File: src/rtl/cci_mpf_shim_active_limit_if.sv
// cci_mpf_shim_active_limit_if: AFU request, FIU back-pressure and response bundle
interface cci_mpf_shim_active_limit_if #(
    parameter int N_CHANNELS = 2
);
    logic [N_CHANNELS-1:0]   afu_req_valid;
    logic [2*N_CHANNELS-1:0] afu_req_len;
    logic [N_CHANNELS-1:0]   afu_almost_full;
    logic [N_CHANNELS-1:0]   fiu_req_valid;
    logic [2*N_CHANNELS-1:0] fiu_req_len;
    logic [N_CHANNELS-1:0]   fiu_almost_full;
    logic [N_CHANNELS-1:0]   rsp_valid;
    logic [2*N_CHANNELS-1:0] rsp_cnt;
    modport master (
        output afu_req_valid, afu_req_len, fiu_almost_full, rsp_valid, rsp_cnt,
        input  afu_almost_full, fiu_req_valid, fiu_req_len
    );
    modport slave (
        input  afu_req_valid, afu_req_len, fiu_almost_full, rsp_valid, rsp_cnt,
        output afu_almost_full, fiu_req_valid, fiu_req_len
    );
endinterface

File: src/rtl/cci_mpf_shim_active_limit.sv
// cci_mpf_shim_active_limit: per-channel in-flight line counter driving AFU almost-full
module cci_mpf_shim_active_limit #(
    parameter int N_CHANNELS        = 2,
    parameter int MAX_ACTIVE_REQS   = 128,
    parameter int ALMOST_FULL_SLACK = 8,
    parameter int CNT_W             = $clog2(MAX_ACTIVE_REQS + 4*ALMOST_FULL_SLACK + 1)
) (
    input  logic                          clk,
    input  logic                          reset,
    cci_mpf_shim_active_limit_if.slave    bus,
    input  logic [CNT_W-1:0]              limit,
    output logic [CNT_W*N_CHANNELS-1:0]   active_cnt,
    output logic [N_CHANNELS-1:0]         error_overflow,
    output logic [N_CHANNELS-1:0]         error_underflow
);
    typedef logic [CNT_W:0] wide_t;
    localparam wide_t MAX_W   = wide_t'(MAX_ACTIVE_REQS);
    localparam wide_t SLACK_W = wide_t'(4*ALMOST_FULL_SLACK);
    localparam wide_t ONE_W   = wide_t'(1);
    wide_t limit_w, limit_eff, thresh;
    // effective limit and threshold; floor of 1 keeps an empty channel from blocking itself
    always_comb begin
        limit_w   = {1'b0, limit};
        limit_eff = (limit_w == '0 || limit_w > MAX_W) ? MAX_W : limit_w;
        thresh    = (limit_eff > SLACK_W) ? limit_eff - SLACK_W : ONE_W;
    end
    // request path is a plain one-cycle register with no stall
    always_ff @(posedge clk or posedge reset) begin
        if (reset) begin
            bus.fiu_req_valid <= '0;
            bus.fiu_req_len   <= '0;
        end else begin
            bus.fiu_req_valid <= bus.afu_req_valid;
            bus.fiu_req_len   <= bus.afu_req_len;
        end
    end
    for (genvar g = 0; g < N_CHANNELS; g++) begin : gen_ch
        wide_t            req_lines, rsp_lines, sum, diff;
        logic [CNT_W-1:0] cnt, cnt_next;
        logic             under, af, ovf, unf;
        // net requests against retirements, saturating at zero and at all-ones
        always_comb begin
            req_lines = bus.afu_req_valid[g] ? wide_t'(bus.afu_req_len[2*g +: 2]) + ONE_W : '0;
            rsp_lines = bus.rsp_valid[g] ? wide_t'(bus.rsp_cnt[2*g +: 2]) + ONE_W : '0;
            sum       = {1'b0, cnt} + req_lines;
            under     = sum < rsp_lines;
            diff      = sum - rsp_lines;
            cnt_next  = under ? '0 : (diff[CNT_W] ? '1 : diff[CNT_W-1:0]);
        end
        // count, registered almost-full and sticky error flags; almost-full held high in reset
        always_ff @(posedge clk or posedge reset) begin
            if (reset) begin
                cnt <= '0;
                af  <= 1'b1;
                ovf <= 1'b0;
                unf <= 1'b0;
            end else begin
                cnt <= cnt_next;
                af  <= bus.fiu_almost_full[g] | ({1'b0, cnt_next} >= thresh);
                ovf <= ovf | ({1'b0, cnt_next} > limit_eff);
                unf <= unf | under;
            end
        end
        assign active_cnt[g*CNT_W +: CNT_W] = cnt;
        assign bus.afu_almost_full[g]       = af;
        assign error_overflow[g]            = ovf;
        assign error_underflow[g]           = unf;
    end
endmodule

File: src/flat_wrapper.sv
// flat-port wrapper written by rule: the top's interface ports become plain ports
module cci_mpf_shim_active_limit_flat 
#(
    parameter int N_CHANNELS        = 2,
    parameter int MAX_ACTIVE_REQS   = 128,
    parameter int ALMOST_FULL_SLACK = 8,
    parameter int CNT_W             = $clog2(MAX_ACTIVE_REQS + 4*ALMOST_FULL_SLACK + 1)
)
  (clk, reset, limit, active_cnt, error_overflow, error_underflow, bus_afu_req_valid, bus_afu_req_len, bus_fiu_almost_full, bus_rsp_valid, bus_rsp_cnt, bus_afu_almost_full, bus_fiu_req_valid, bus_fiu_req_len);
  cci_mpf_shim_active_limit_if #(.N_CHANNELS(N_CHANNELS)) bus_i ();
  input  logic clk;
  input  logic reset;
  input  logic [CNT_W-1:0] limit;
  output logic [CNT_W*N_CHANNELS-1:0] active_cnt;
  output logic [N_CHANNELS-1:0] error_overflow;
  output logic [N_CHANNELS-1:0] error_underflow;
  input wire logic [$bits(bus_i.afu_req_valid)-1:0] bus_afu_req_valid;
  input wire logic [$bits(bus_i.afu_req_len)-1:0] bus_afu_req_len;
  input wire logic [$bits(bus_i.fiu_almost_full)-1:0] bus_fiu_almost_full;
  input wire logic [$bits(bus_i.rsp_valid)-1:0] bus_rsp_valid;
  input wire logic [$bits(bus_i.rsp_cnt)-1:0] bus_rsp_cnt;
  output wire logic [$bits(bus_i.afu_almost_full)-1:0] bus_afu_almost_full;
  output wire logic [$bits(bus_i.fiu_req_valid)-1:0] bus_fiu_req_valid;
  output wire logic [$bits(bus_i.fiu_req_len)-1:0] bus_fiu_req_len;
  assign bus_i.afu_req_valid = bus_afu_req_valid;
  assign bus_i.afu_req_len = bus_afu_req_len;
  assign bus_i.fiu_almost_full = bus_fiu_almost_full;
  assign bus_i.rsp_valid = bus_rsp_valid;
  assign bus_i.rsp_cnt = bus_rsp_cnt;
  assign bus_afu_almost_full = bus_i.afu_almost_full;
  assign bus_fiu_req_valid = bus_i.fiu_req_valid;
  assign bus_fiu_req_len = bus_i.fiu_req_len;
  cci_mpf_shim_active_limit #(.N_CHANNELS(N_CHANNELS), .MAX_ACTIVE_REQS(MAX_ACTIVE_REQS), .ALMOST_FULL_SLACK(ALMOST_FULL_SLACK), .CNT_W(CNT_W)) u_core (.clk(clk), .reset(reset), .bus(bus_i), .limit(limit), .active_cnt(active_cnt), .error_overflow(error_overflow), .error_underflow(error_underflow));
endmodule
File: config.mk
export PLATFORM = ihp-sg13g2
export DESIGN_NAME = cci_mpf_shim_active_limit_flat
export DESIGN_NICKNAME = d
export VERILOG_FILES = /design/src/rtl/cci_mpf_shim_active_limit_if.sv /design/src/rtl/cci_mpf_shim_active_limit.sv /design/src/flat_wrapper.sv
export SDC_FILE = /design/constraint.sdc
export NUM_CORES = 1
export LEC_CHECK = 0
export BUFFER_PORTS_ARGS = -buffer_cell sg13g2_buf_2
export CORE_ASPECT_RATIO = 1.75
export CORE_MARGIN = 20
export CORE_UTILIZATION = 50
export CTS_CLUSTER_SIZE = 8
export DETAILED_ROUTE_END_ITERATION = 7
export PLACE_DENSITY = 0.72
export SLEW_MARGIN = 30
export SYNTH_ARGS = -nofsm -noshare
export SYNTH_HDL_FRONTEND = slang
export SYNTH_SLANG_ARGS = --single-unit
File: constraint.sdc
create_clock -name clk -period 4 [get_ports clk]
set_input_delay 0.2 -clock clk [delete_from_list [all_inputs] [get_ports clk]]
set_output_delay 0.2 -clock clk [all_outputs]
set_load 0.03 [all_outputs]
==> run metrics, run 1 <==
status=finished, final reports clean; share of layout cells above drive strength 1=15.3%; Post-CTS Hold Buffers=0; n_diodes=0; GP Congestion=0.509; Syn Area/Cell=12.9 um2; initial antenna violation count=0; Die X=113 um; Worst-Margin Slew=0.342 ns; initial core utilization=approximately half; fin nets=438; Pwr Density=269 nW/um2; Pre-Repair DR Iteration Count=4; Hold Path Stages=1; crit path time final=2.32 ns; critical setup path kind=flip-flop to flip-flop; Syn Inst Count=360; RSZ-0062 raised after global routing=no; top cell type's share of synthesized area=29.5%; via count=2791; critical-path cell list=o21ai_1 -> nand3_1 -> mux2_1 -> nand4_1 -> buf_1 -> mux2_1 -> mux2_1 -> nand3b_1 -> and4_2 -> nand3b_1 -> a21o_1 -> and4_1; R2R cell count=12; Hold WS=between 0.1 and 0.15 ns; critical path depth=12; part of the cycle the worst path needs=between 50 and 60%; die area=18900 um2; DP Wirelength=roughly 8500 um; critical path launch point type=flip-flop; first-pass GRT wire length=between 15000 and 20000 um; maximum number of pins on one net before global-route repair=9; Yosys cell types=36; routed wire length=between 10000 and 15000 um; synthesized area=4650 um2; GR Overflow Total=0; ANT nets after route=0; Reg clk slew, reported paths=0.05 ns; Final Hold Vio Count=0; Core ar.=approximately 9000 um2; fmax=0.432 GHz; Clock Skews=0.00605 ns; total power=1.38 mW; Tap Cells=0; drt drc=0; Data required, critical path=4.08 ns; Die Ht=168 um; flop and latch count out of synthesis=28; Total GRT Usage=roughly 7.6%; max incr delay on CP=0.30 ns; Fillers=550; largest area contributor in the netlist=dfrbpq_1; Leak=261 nW; CTS buffer count=5; # Post-CTS Setup Buffers=0; sequential area share after synthesis=29.5%; Root Buffer=buf_4; Routed WL per cell=24.9 um; P&R area growth vs syn=10.3%; Ports=52; Max transition margin=86.4%; Clock Sinks=28; Vias/cell=6.77; maximum VDD drop=0.00245 V; most used cell, CP=mux2_1; port buffer count=51; num rows=33; Primary FF master, synth=dfrbpq_1; Final Max Slew Viols=0; CTS H-Tree Depth=2; vias in the first global route=2564; Bufs on Longest Clock Path=2; pins over their fanout limit=0; Hold Path Class=primary input to flip-flop; post_cts resized=0; number of max-cap violations=0; synth top area cells=dfrbpq_1 29%, o21ai_1 7.2%, nor2_1 5.5%; Mapped Nets=384; final setup violating endpoints=0; Skew-Pair Late Insertion Delay=about 0.2 ns; CP endpoint kind=flip-flop; critical path's slowest cell=nand4_1; CP bufs+invs=1; Top Family by Delay on Critical Path=simple AND/OR/NAND/NOR gates; worst path arrival time=2.39 ns; DRT iter0 DRCs=around 180; Synth warnings=1; Setup TNS=0 ns; CP max FO=8; CTS tree=done
-- report_power, final --
| group | total [mW] | internal [mW] | switching [mW] |
|---|---|---|---|
| sequential | 0.534 | 0.480 | 0.0537 |
| combinational | 0.747 | 0.299 | 0.448 |
| clock | 0.101 | 0.0462 | 0.0546 |
| total | 1.38 | 0.825 | 0.557 |
-- synth_stat cells, drive strengths merged (3+ instances only) --
library cell   n
mux2          12
a21oi         28
nor3          15
nor2          36
or2            4
and3           5
a221oi        12
nor2b         11
or4            4
nand3         24
buf           17
and2          10
nand2         26
nand2b        13
inv           27
o21ai         37
nand4          3
xnor2          8
and4           6
nor4           4
nand3b         9
dfrbpq        28
a22oi          6
a21o           9
-- path summary, 6_finish.rpt --
path	slack (ns)	endpoint	start
worst max register to register	1.68	u_core.gen_ch[1].af	u_core.gen_ch[1].cnt[0]
max in group asynchronous	3.11	u_core.gen_ch[1].cnt[6]	reset
worst min-delay path	0.10	u_core.bus.fiu_req_len[1]	bus_afu_req_len[1]
worst max-delay path	1.68	u_core.gen_ch[1].af	u_core.gen_ch[1].cnt[0]
worst min register to register	0.29	u_core.gen_ch[0].unf	u_core.gen_ch[0].unf
min in group asynchronous	0.36	u_core.gen_ch[0].unf	reset
-- worst reg2reg max path, delay by kind of cell (launching register included) --
family / cells / stage delay (ns)
mux: 3 / 0.51
simple gates: 6 / 1.00
compound gates: 2 / 0.22
buf+inv: 1 / 0.23
flops: 1 / 0.24
-- sequential cells by signal, summed over array words and instances, names as in the netlist --
register	count
u_core.bus.fiu_req_len	4
u_core.bus.fiu_req_valid	2
u_core.gen_ch.af	2
u_core.gen_ch.cnt	16
u_core.gen_ch.ovf	2
u_core.gen_ch.unf	2
-- through the flow --
step / cells / setup WS, ns / util (%) / cell area, um2
global placement: 407 / 1.76 / 56.0 / 5060
global route: 412 / 1.53 / 56.8 / 5130
detailed placement: 407 / 1.69 / 56.0 / 5060
floorplan: 360 / 2.00 / - / 4650
finish: 412 / 1.68 / 56.8 / 5130
CTS: 412 / 1.72 / 56.8 / 5130
-- cell type report --
cell class	instances	area [um2]	share of cell area [%]
multi-input cells	288	2980	58.1
flip-flops and latches	28	1370	26.7
clock buffers	5	72.6	1.41
inverters	27	147	2.86
repair buffers	64	557	10.9
-- routing by layer --
metal   vias to the layer above  global-route usage [%]  wire length, um
Metal5                        -                       0                0
Metal4                        0                   0.625              991
Metal3                      135                    8.35             3270
Metal1                     1406                       -                -
Metal2                     1250                    23.2             5990
-- placed cells by master, fill, tap and decap left out, types with 3 or more instances in the layout --
master    count
and3_1        4
mux2_1       12
dfrbpq_1     28
inv_1        27
nor2b_1      10
nand4_1       3
nand2b_1     13
a21oi_1      26
buf_4         5
o21ai_1      37
nand3b_1      9
and2_1       10
nand3_1      24
nand2_1      26
buf_1        13
xnor2_1       8
a22oi_1       6
nor3_1       14
or4_1         4
buf_2        51
nor4_1        4
a21o_1        9
and4_1        5
a221oi_1     12
or2_1         4
nor2_1       35
-- kinds of logic (layout without fill, tap and decap cells) --
group	Yosys count	count (layout)	share of synthesized area, %
compound gates	92	92	20.5
mux	14	14	6.32
buf+inv	44	96	6.43
simple gates	172	172	34.2
xor+xnor	10	10	3.12
flops	28	28	29.5
Power figures use the tool's default switching activity.
==> run 2, diff against run 1 <==
--- a/config.mk
+++ b/config.mk
@@ -5,13 +5,14 @@
 export SDC_FILE = /design/constraint.sdc
 export NUM_CORES = 1
 export LEC_CHECK = 0
+export ABC_AREA = 1
 export BUFFER_PORTS_ARGS = -buffer_cell sg13g2_buf_2
 export CORE_ASPECT_RATIO = 1.75
 export CORE_MARGIN = 20
 export CORE_UTILIZATION = 50
 export CTS_CLUSTER_SIZE = 8
 export DETAILED_ROUTE_END_ITERATION = 7
-export PLACE_DENSITY = 0.72
+export PLACE_DENSITY = 0.74
 export SLEW_MARGIN = 30
 export SYNTH_ARGS = -nofsm -noshare
 export SYNTH_HDL_FRONTEND = slang
==> constraint.sdc (replaced) <==
create_clock -name clk -period 2.3 [get_ports clk]
set_input_delay 0.115 -clock clk [delete_from_list [all_inputs] [get_ports clk]]
set_output_delay 0.115 -clock clk [all_outputs]
set_load 0.03 [all_outputs]
==> run 2 against run 1 <==
Compared with the run above:
- via count fell by 22%
- hold slack lost 0.079 ns
- first-iteration DRC count is 52% lower
- cell count shrank 2.4%
- non-clock buffer count is 6 lower
==> run metrics, run 2 <==
status=finished, final reports clean; Final Max Slew Viols=0; pre-CTS setup slack=0.117 ns; Routed WL per cell=19.0 um; port buffer count=51; drt drc=0; Tap Cells=0; synthesized area=4090 um2; Hold Path Class=primary input to flip-flop; Core ar.=7730 um2; Max transition margin=90.3%; Post-synth top cells=79 x nand2_1, 60 x inv_1, 28 x dfrbpq_1, 27 x nor2_1, 23 x nand3_1; critical path's slowest cell=dfrbpq_1; Post-CTS Hold Buffers=0; most flop-heavy register=u_core.gen_ch.cnt; Post-Layout Inst Area=4600 um2; vias in the first global route=2104; crit path time final=2.06 ns; most common cell after layout, fill and taps aside=nand2_1; Ports=52; sequential area share after synthesis=33.5%; part of the cycle the worst path needs=89.7%; Yosys cell types=28; Largest regs=u_core.gen_ch.cnt: 16 flops, u_core.bus.fiu_req_len: 4 flops; n_diodes=0; Hold Path Stages=1; CTS buffer count=5; setup ws final=0.236 ns; max FFs per register=16; first-pass GRT wire length=12300 um; via count=2170; Primary FF master, synth=dfrbpq_1; Simple-Gate Fraction of Synth Area=36.9%; Die Ht=160 um; largest area contributor in the netlist=dfrbpq_1; wire length on Metal4=151 um; fmax=0.485 GHz; fin nets=428; Syn Area/Cell=approximately 12 um2; worst path arrival time=2.14 ns; top-count cell post-synth=nand2_1; final setup violating endpoints=0; Pwr Density=approximately 550 nW/um2; Clock Skews=approximately 0.0036 ns; Clock Sinks=28; ANT nets after route=0; CP endpoint kind=flip-flop; Leak=202 nW; xor/xnor share of the synthesized area=between 7 and 8%; flop and latch count out of synthesis=28; Bufs on Longest Clock Path=2; maximum number of pins on one net before global-route repair=9; maximum VDD drop=0.00977 V; FF-to-FF Start=u_core.gen_ch[0].cnt[0]; Syn Inst Count=roughly 350; most used cell, CP=nand3_1; placed inst area=4510 um2; CP max FO=5; Vias/cell=5.40; mux cell area share after synthesis=0%; Data required, critical path=2.37 ns; R2R cell count=21; synth top area cells=dfrbpq_1 34%, nand2_1 14%, inv_1 8.0%; Crit. Startpoint=u_core.gen_ch[0].cnt[0]; Reg clk slew, reported paths=~0.050 ns; pins over their fanout limit=0; routed wire length=about 7600 um; critical setup path kind=flip-flop to flip-flop; initial antenna violation count=0; Final Non-Filler Cells=about 400; Compound-Gate Fraction of Synth Area=11.7%; Die X=about 110 um; Mapped Nets=372; Skew-Pair Late Insertion Delay=between 0.15 and 0.2 ns; share of layout cells above drive strength 1=22.6%; number of max-cap violations=0; Worst-Margin Slew=0.244 ns; DRT iter0 DRCs=roughly 90; Total GRT Usage=6.16%; top cell type's share of synthesized area=around a third; Pre-Repair DR Iteration Count=4; die area=17300 um2; largest family of logic cells by synthesized area=simple AND/OR/NAND/NOR gates; CTS H-Tree Depth=2; max incr delay on CP=0.20 ns; Inst Count DP=between 300 and 400; Synth warnings=1; RSZ-0062 raised after global routing=no; Metal2 Routed Length=4610 um; Final Hold Vio Count=0; r2r setup slk=0.24 ns; critical-path cell list=nand3_1 -> buf_4 -> inv_1 -> a21oi_2 -> nand2_1 -> nand3_1 -> nand2_1 -> nor2_1 -> nor3_2 -> nand3_1 -> inv_2 -> nand3_1 -> buf_1 -> nand2_2 -> nand3_1 -> a21oi_1 -> nand2b_2 -> nand2_2 -> o21ai_1 -> nand2_2 -> a21oi_2; critical path launch point type=flip-flop; initial core utilization=52.9%; GP Congestion=0.538; commonest cells after routing, fill and taps aside=79 x nand2_1, 60 x inv_1, 51 x buf_2; GR Overflow Total=0; Metal3 wire length=2870 um; num rows=30; CTS tree=done; Root Buffer=buf_4; worst setup path end=u_core.gen_ch[0].af; Setup TNS=0 ns; DP Wirelength=6660 um; R2R Path End=u_core.gen_ch[0].af; Hold WS=between 0.02 and 0.025 ns; P&R area growth vs syn=12.5%
[run 2: cell count changes in the layout (fill, tap and decap cells not counted), sizes merged, moves of 9 or more]
cell,change
a221oi,-12
and2,-9
inv,+38
mux2,-12
nand2,+66
nor3,-12
o21ai,-25
[run 2: kinds of logic (layout without fill, tap and decap cells)]
group / count (synthesis) / after routing
AOI/OAI and AO/OA: 47 / 47
xor gates and xnor gates: 20 / 20
buffers and inverters: 74 / 128
DFF: 28 / 28
and+or+nand+nor: 179 / 179
[run 2: report_power, final]
group,internal (mW),switching [mW]
Sequential,0.886,0.0671
Combinational,0.533,0.884
Clock,0.0803,0.0919
Total,1.50,1.04
[run 2: how the worst min path moves through the flow]
stage / endpoint / slack [ns] / start
after detailed placement: u_core.bus.fiu_req_valid[1] / 0.23 / bus_afu_req_valid[1]
final: u_core.bus.fiu_req_valid[1] / 0.02 / bus_afu_req_valid[1]
after CTS: u_core.bus.fiu_req_valid[1] / 0.02 / bus_afu_req_valid[1]
after global placement: u_core.bus.fiu_req_valid[1] / 0.23 / bus_afu_req_valid[1]
after floorplan: u_core.bus.fiu_req_len[0] / 0.15 / bus_afu_req_len[0]
after global routing: u_core.bus.fiu_req_valid[1] / 0.008 / bus_afu_req_valid[1]
[run 2: final cells by class]
class / count / area [um2]
clock buffers: 5 / 72.6
fillers: 504 / 3130
inverters: 65 / 363
multi-input cells: 246 / 2280
flip-flops and latches: 28 / 1370
repair buffers: 58 / 521
[run 2: layer usage]
metal,share of wire [%],GRT usage (%)
Metal5,0,0
Metal4,2.0,0
Metal3,38,8.15
Metal2,60,17.8
[run 2: repair_timing]
action / in CTS / in global routing
setup buffers: 0 / 2
resized for setup: 0 / 0
setup endpoints to repair: 0 / 2
hold endpoints to repair: 0 / 0
[run 2: critical path: cells and delay by family (launching register included)]
| family | cells | cell delay (ns) |
|---|---|---|
| AO/OA/AOI/OAI | 4 | 0.28 |
| buffers and inverters | 4 | 0.36 |
| flip-flops | 1 | 0.20 |
| AND/OR/NAND/NOR | 13 | 1.11 |
[run 2: stage by stage]
step / utilization, % / power (mW)
floorplan: - / 2.05
global placement: 58.3 / 2.36
detailed placement: 58.3 / 2.38
CTS: 59.3 / 2.56
global route: 59.6 / 2.74
finish: 59.6 / 2.54
==> run 3, diff against run 2 <==
--- a/config.mk
+++ b/config.mk
@@ -5,14 +5,14 @@
 export SDC_FILE = /design/constraint.sdc
 export NUM_CORES = 1
 export LEC_CHECK = 0
-export ABC_AREA = 1
+export ABC_AREA = 0
 export BUFFER_PORTS_ARGS = -buffer_cell sg13g2_buf_2
 export CORE_ASPECT_RATIO = 1.75
 export CORE_MARGIN = 20
 export CORE_UTILIZATION = 50
 export CTS_CLUSTER_SIZE = 8
 export DETAILED_ROUTE_END_ITERATION = 7
-export PLACE_DENSITY = 0.74
+export PLACE_DENSITY = 0.72
 export SLEW_MARGIN = 30
 export SYNTH_ARGS = -nofsm -noshare
 export SYNTH_HDL_FRONTEND = slang
==> run 3 against run 2 <==
Compared with the run above:
- routed wire length grew 38%
- die area grew 9.4%
- flip-flop and latch count is the same
- cell count grew 4.5%
- via count grew 29%
- hold slack gained 0.00079 ns
- maximum frequency shrank 2.4%
- first-iteration DRC count grew 100%
- critical endpoint is now u_core.gen_ch[0].ovf
- largest cell class unchanged
==> run metrics, run 3 (synthesis gave the netlist of run 1 again) <==
status=finished, final reports clean; fmax=around 0.47 GHz; GP Congestion=about 0.51; routed wire length=10500 um; max FFs per register=16; Die X=113 um; r2r setup slk=0.19 ns; max incr delay on CP=0.31 ns; ANT nets after route=0; share of layout cells above drive strength 1=15.7%; DRT iter0 DRCs=178; CTS buffer count=5; critical path launch point type=flip-flop; CTS H-Tree Depth=2; worst path arrival time=about 2.2 ns; Pre-Repair DR Iteration Count=4; Final Max Slew Viols=0; commonest cells after routing, fill and taps aside=53 x buf_2, 37 x o21ai_1, 35 x nor2_1; Routed WL per cell=25.0 um; Clock Skews=0.00505 ns; critical path's slowest cell=nor4_1; worst setup path end=u_core.gen_ch[0].ovf; first-pass GRT wire length=around 16000 um; num rows=33; Core ar.=9040 um2; Worst-Margin Slew=0.340 ns; most flop-heavy register=u_core.gen_ch.cnt; GR Overflow Total=0; R2R Path End=u_core.gen_ch[0].ovf; Skew-Pair Late Insertion Delay=0.19 ns; Metal3 wire length=3410 um; critical setup path kind=flip-flop to flip-flop; most common cell after layout, fill and taps aside=buf_2; number of max-cap violations=0; maximum VDD drop=0.00338 V; maximum number of pins on one net before global-route repair=9; crit path time final=2.11 ns; FF-to-FF Start=u_core.gen_ch[0].cnt[0]; Largest regs=u_core.gen_ch.cnt: 16 flops, u_core.bus.fiu_req_len: 4 flops; die area=about 19000 um2; Leak=257 nW; Die Ht=168 um; n_diodes=0; Post-CTS Hold Buffers=0; Bufs on Longest Clock Path=2; Root Buffer=buf_4; Total GRT Usage=7.70%; Clock Sinks=28; Hold Path Class=primary input to flip-flop; Setup TNS=0 ns; initial antenna violation count=0; port buffer count=51; pins over their fanout limit=0; Reg clk slew, reported paths=around 0.05 ns; Tap Cells=0; P&R area growth vs syn=11.7%; DP Wirelength=8730 um; fin nets=446; wire length on Metal4=between 800 and 900 um; CP max FO=4; initial core utilization=between 50% and 60%; CP endpoint kind=flip-flop; Layout Utilization=between 50% and 60%; part of the cycle the worst path needs=approximately nine tenths; Data required, critical path=2.37 ns; R2R cell count=11; Metal2 Routed Length=6240 um; Crit. Startpoint=u_core.gen_ch[0].cnt[0]; total power=2.43 mW; Ports=52; RSZ-0062 raised after global routing=no; critical-path cell list=nor3_1 -> o21ai_1 -> nand2_1 -> xnor2_1 -> nor4_1 -> nor2b_1 -> mux4_1 -> nor3_1 -> or4_1 -> and4_1 -> o21ai_1; vias in the first global route=2535; drt drc=0; Hold WS=0.0255 ns; Max transition margin=86.5%; Inst Count DP=roughly 410; Pwr Density=467 nW/um2; via count=about 2800; CTS tree=done; Final Hold Vio Count=0; final setup violating endpoints=0; Vias/cell=6.69; Final Non-Filler Cells=420
==> run 3: changes by cell type in the layout (fill, tap and decap cells not counted), sizes merged, moves of 9 or more <==
cell / before / now
nand2: 92 / 26
inv: 65 / 27
o21ai: 12 / 37
buf: 63 / 77
a221oi: 0 / 12
mux2: 0 / 12
nor3: 3 / 15
and2: 1 / 10
==> run 3: repair_timing <==
action                     CTS  global route
setup endpoints to repair    0             2
gates resized for setup      0             1
setup buffers                0             5
==> run 3: power breakdown <==
group / internal (mW) / switching, mW
Clock: 0.0804 / 0.0940
Sequential: 0.835 / 0.101
Combinational: 0.533 / 0.785
==> run 3: cell type report <==
class	count	area, um2
Fill cell	550	3840
Multi-Input combinational cell	288	2980
Sequential cell	28	1370
Timing Repair Buffer	72	626
Inverter	27	147
Clock buffer	5	72.6
==> run 3: how the worst min path moves through the flow <==
| stage | start | end | cells after the start |
|---|---|---|---|
| 2_1_floorplan | bus_afu_req_len[0] | u_core.bus.fiu_req_len[0] | 0 |
| 4_1_cts | bus_afu_req_len[1] | u_core.bus.fiu_req_len[1] | 1 |
| 5_1_grt | bus_afu_req_len[1] | u_core.bus.fiu_req_len[1] | 1 |
| 3_3_place_gp | bus_afu_req_len[1] | u_core.bus.fiu_req_len[1] | 1 |
| 6_report | bus_afu_req_len[1] | u_core.bus.fiu_req_len[1] | 1 |
| 3_5_place_dp | bus_afu_req_len[1] | u_core.bus.fiu_req_len[1] | 1 |
==> run 3: metrics by stage <==
step | cell area, um2 | worst slack (ns)
after detailed placement | 5090 | 0.0316
after CTS | 5160 | 0.0221
after floorplan | 4650 | 0.303
final | 5200 | 0.186
after global placement | 5090 | 0.107
after global routing | 5200 | 0.0286
==> run 3: routing by layer <==
metal	part of all wire [%]	global-route usage, %	vias to the layer above
Metal5	0	0	-
Metal4	8.1	0.0750	0
Metal3	32	8.44	125
Metal2	59	24.1	1263
Metal1	-	-	1422
==> run 3: worst max-delay path, delay by kind of cell, from the launching register on <==
| kind | cells | cell delay [ns] |
|---|---|---|
| compound gates | 2 | 0.29 |
| flops | 1 | 0.23 |
| simple gates | 7 | 1.08 |
| xor+xnor | 1 | 0.17 |
| mux | 1 | 0.21 |
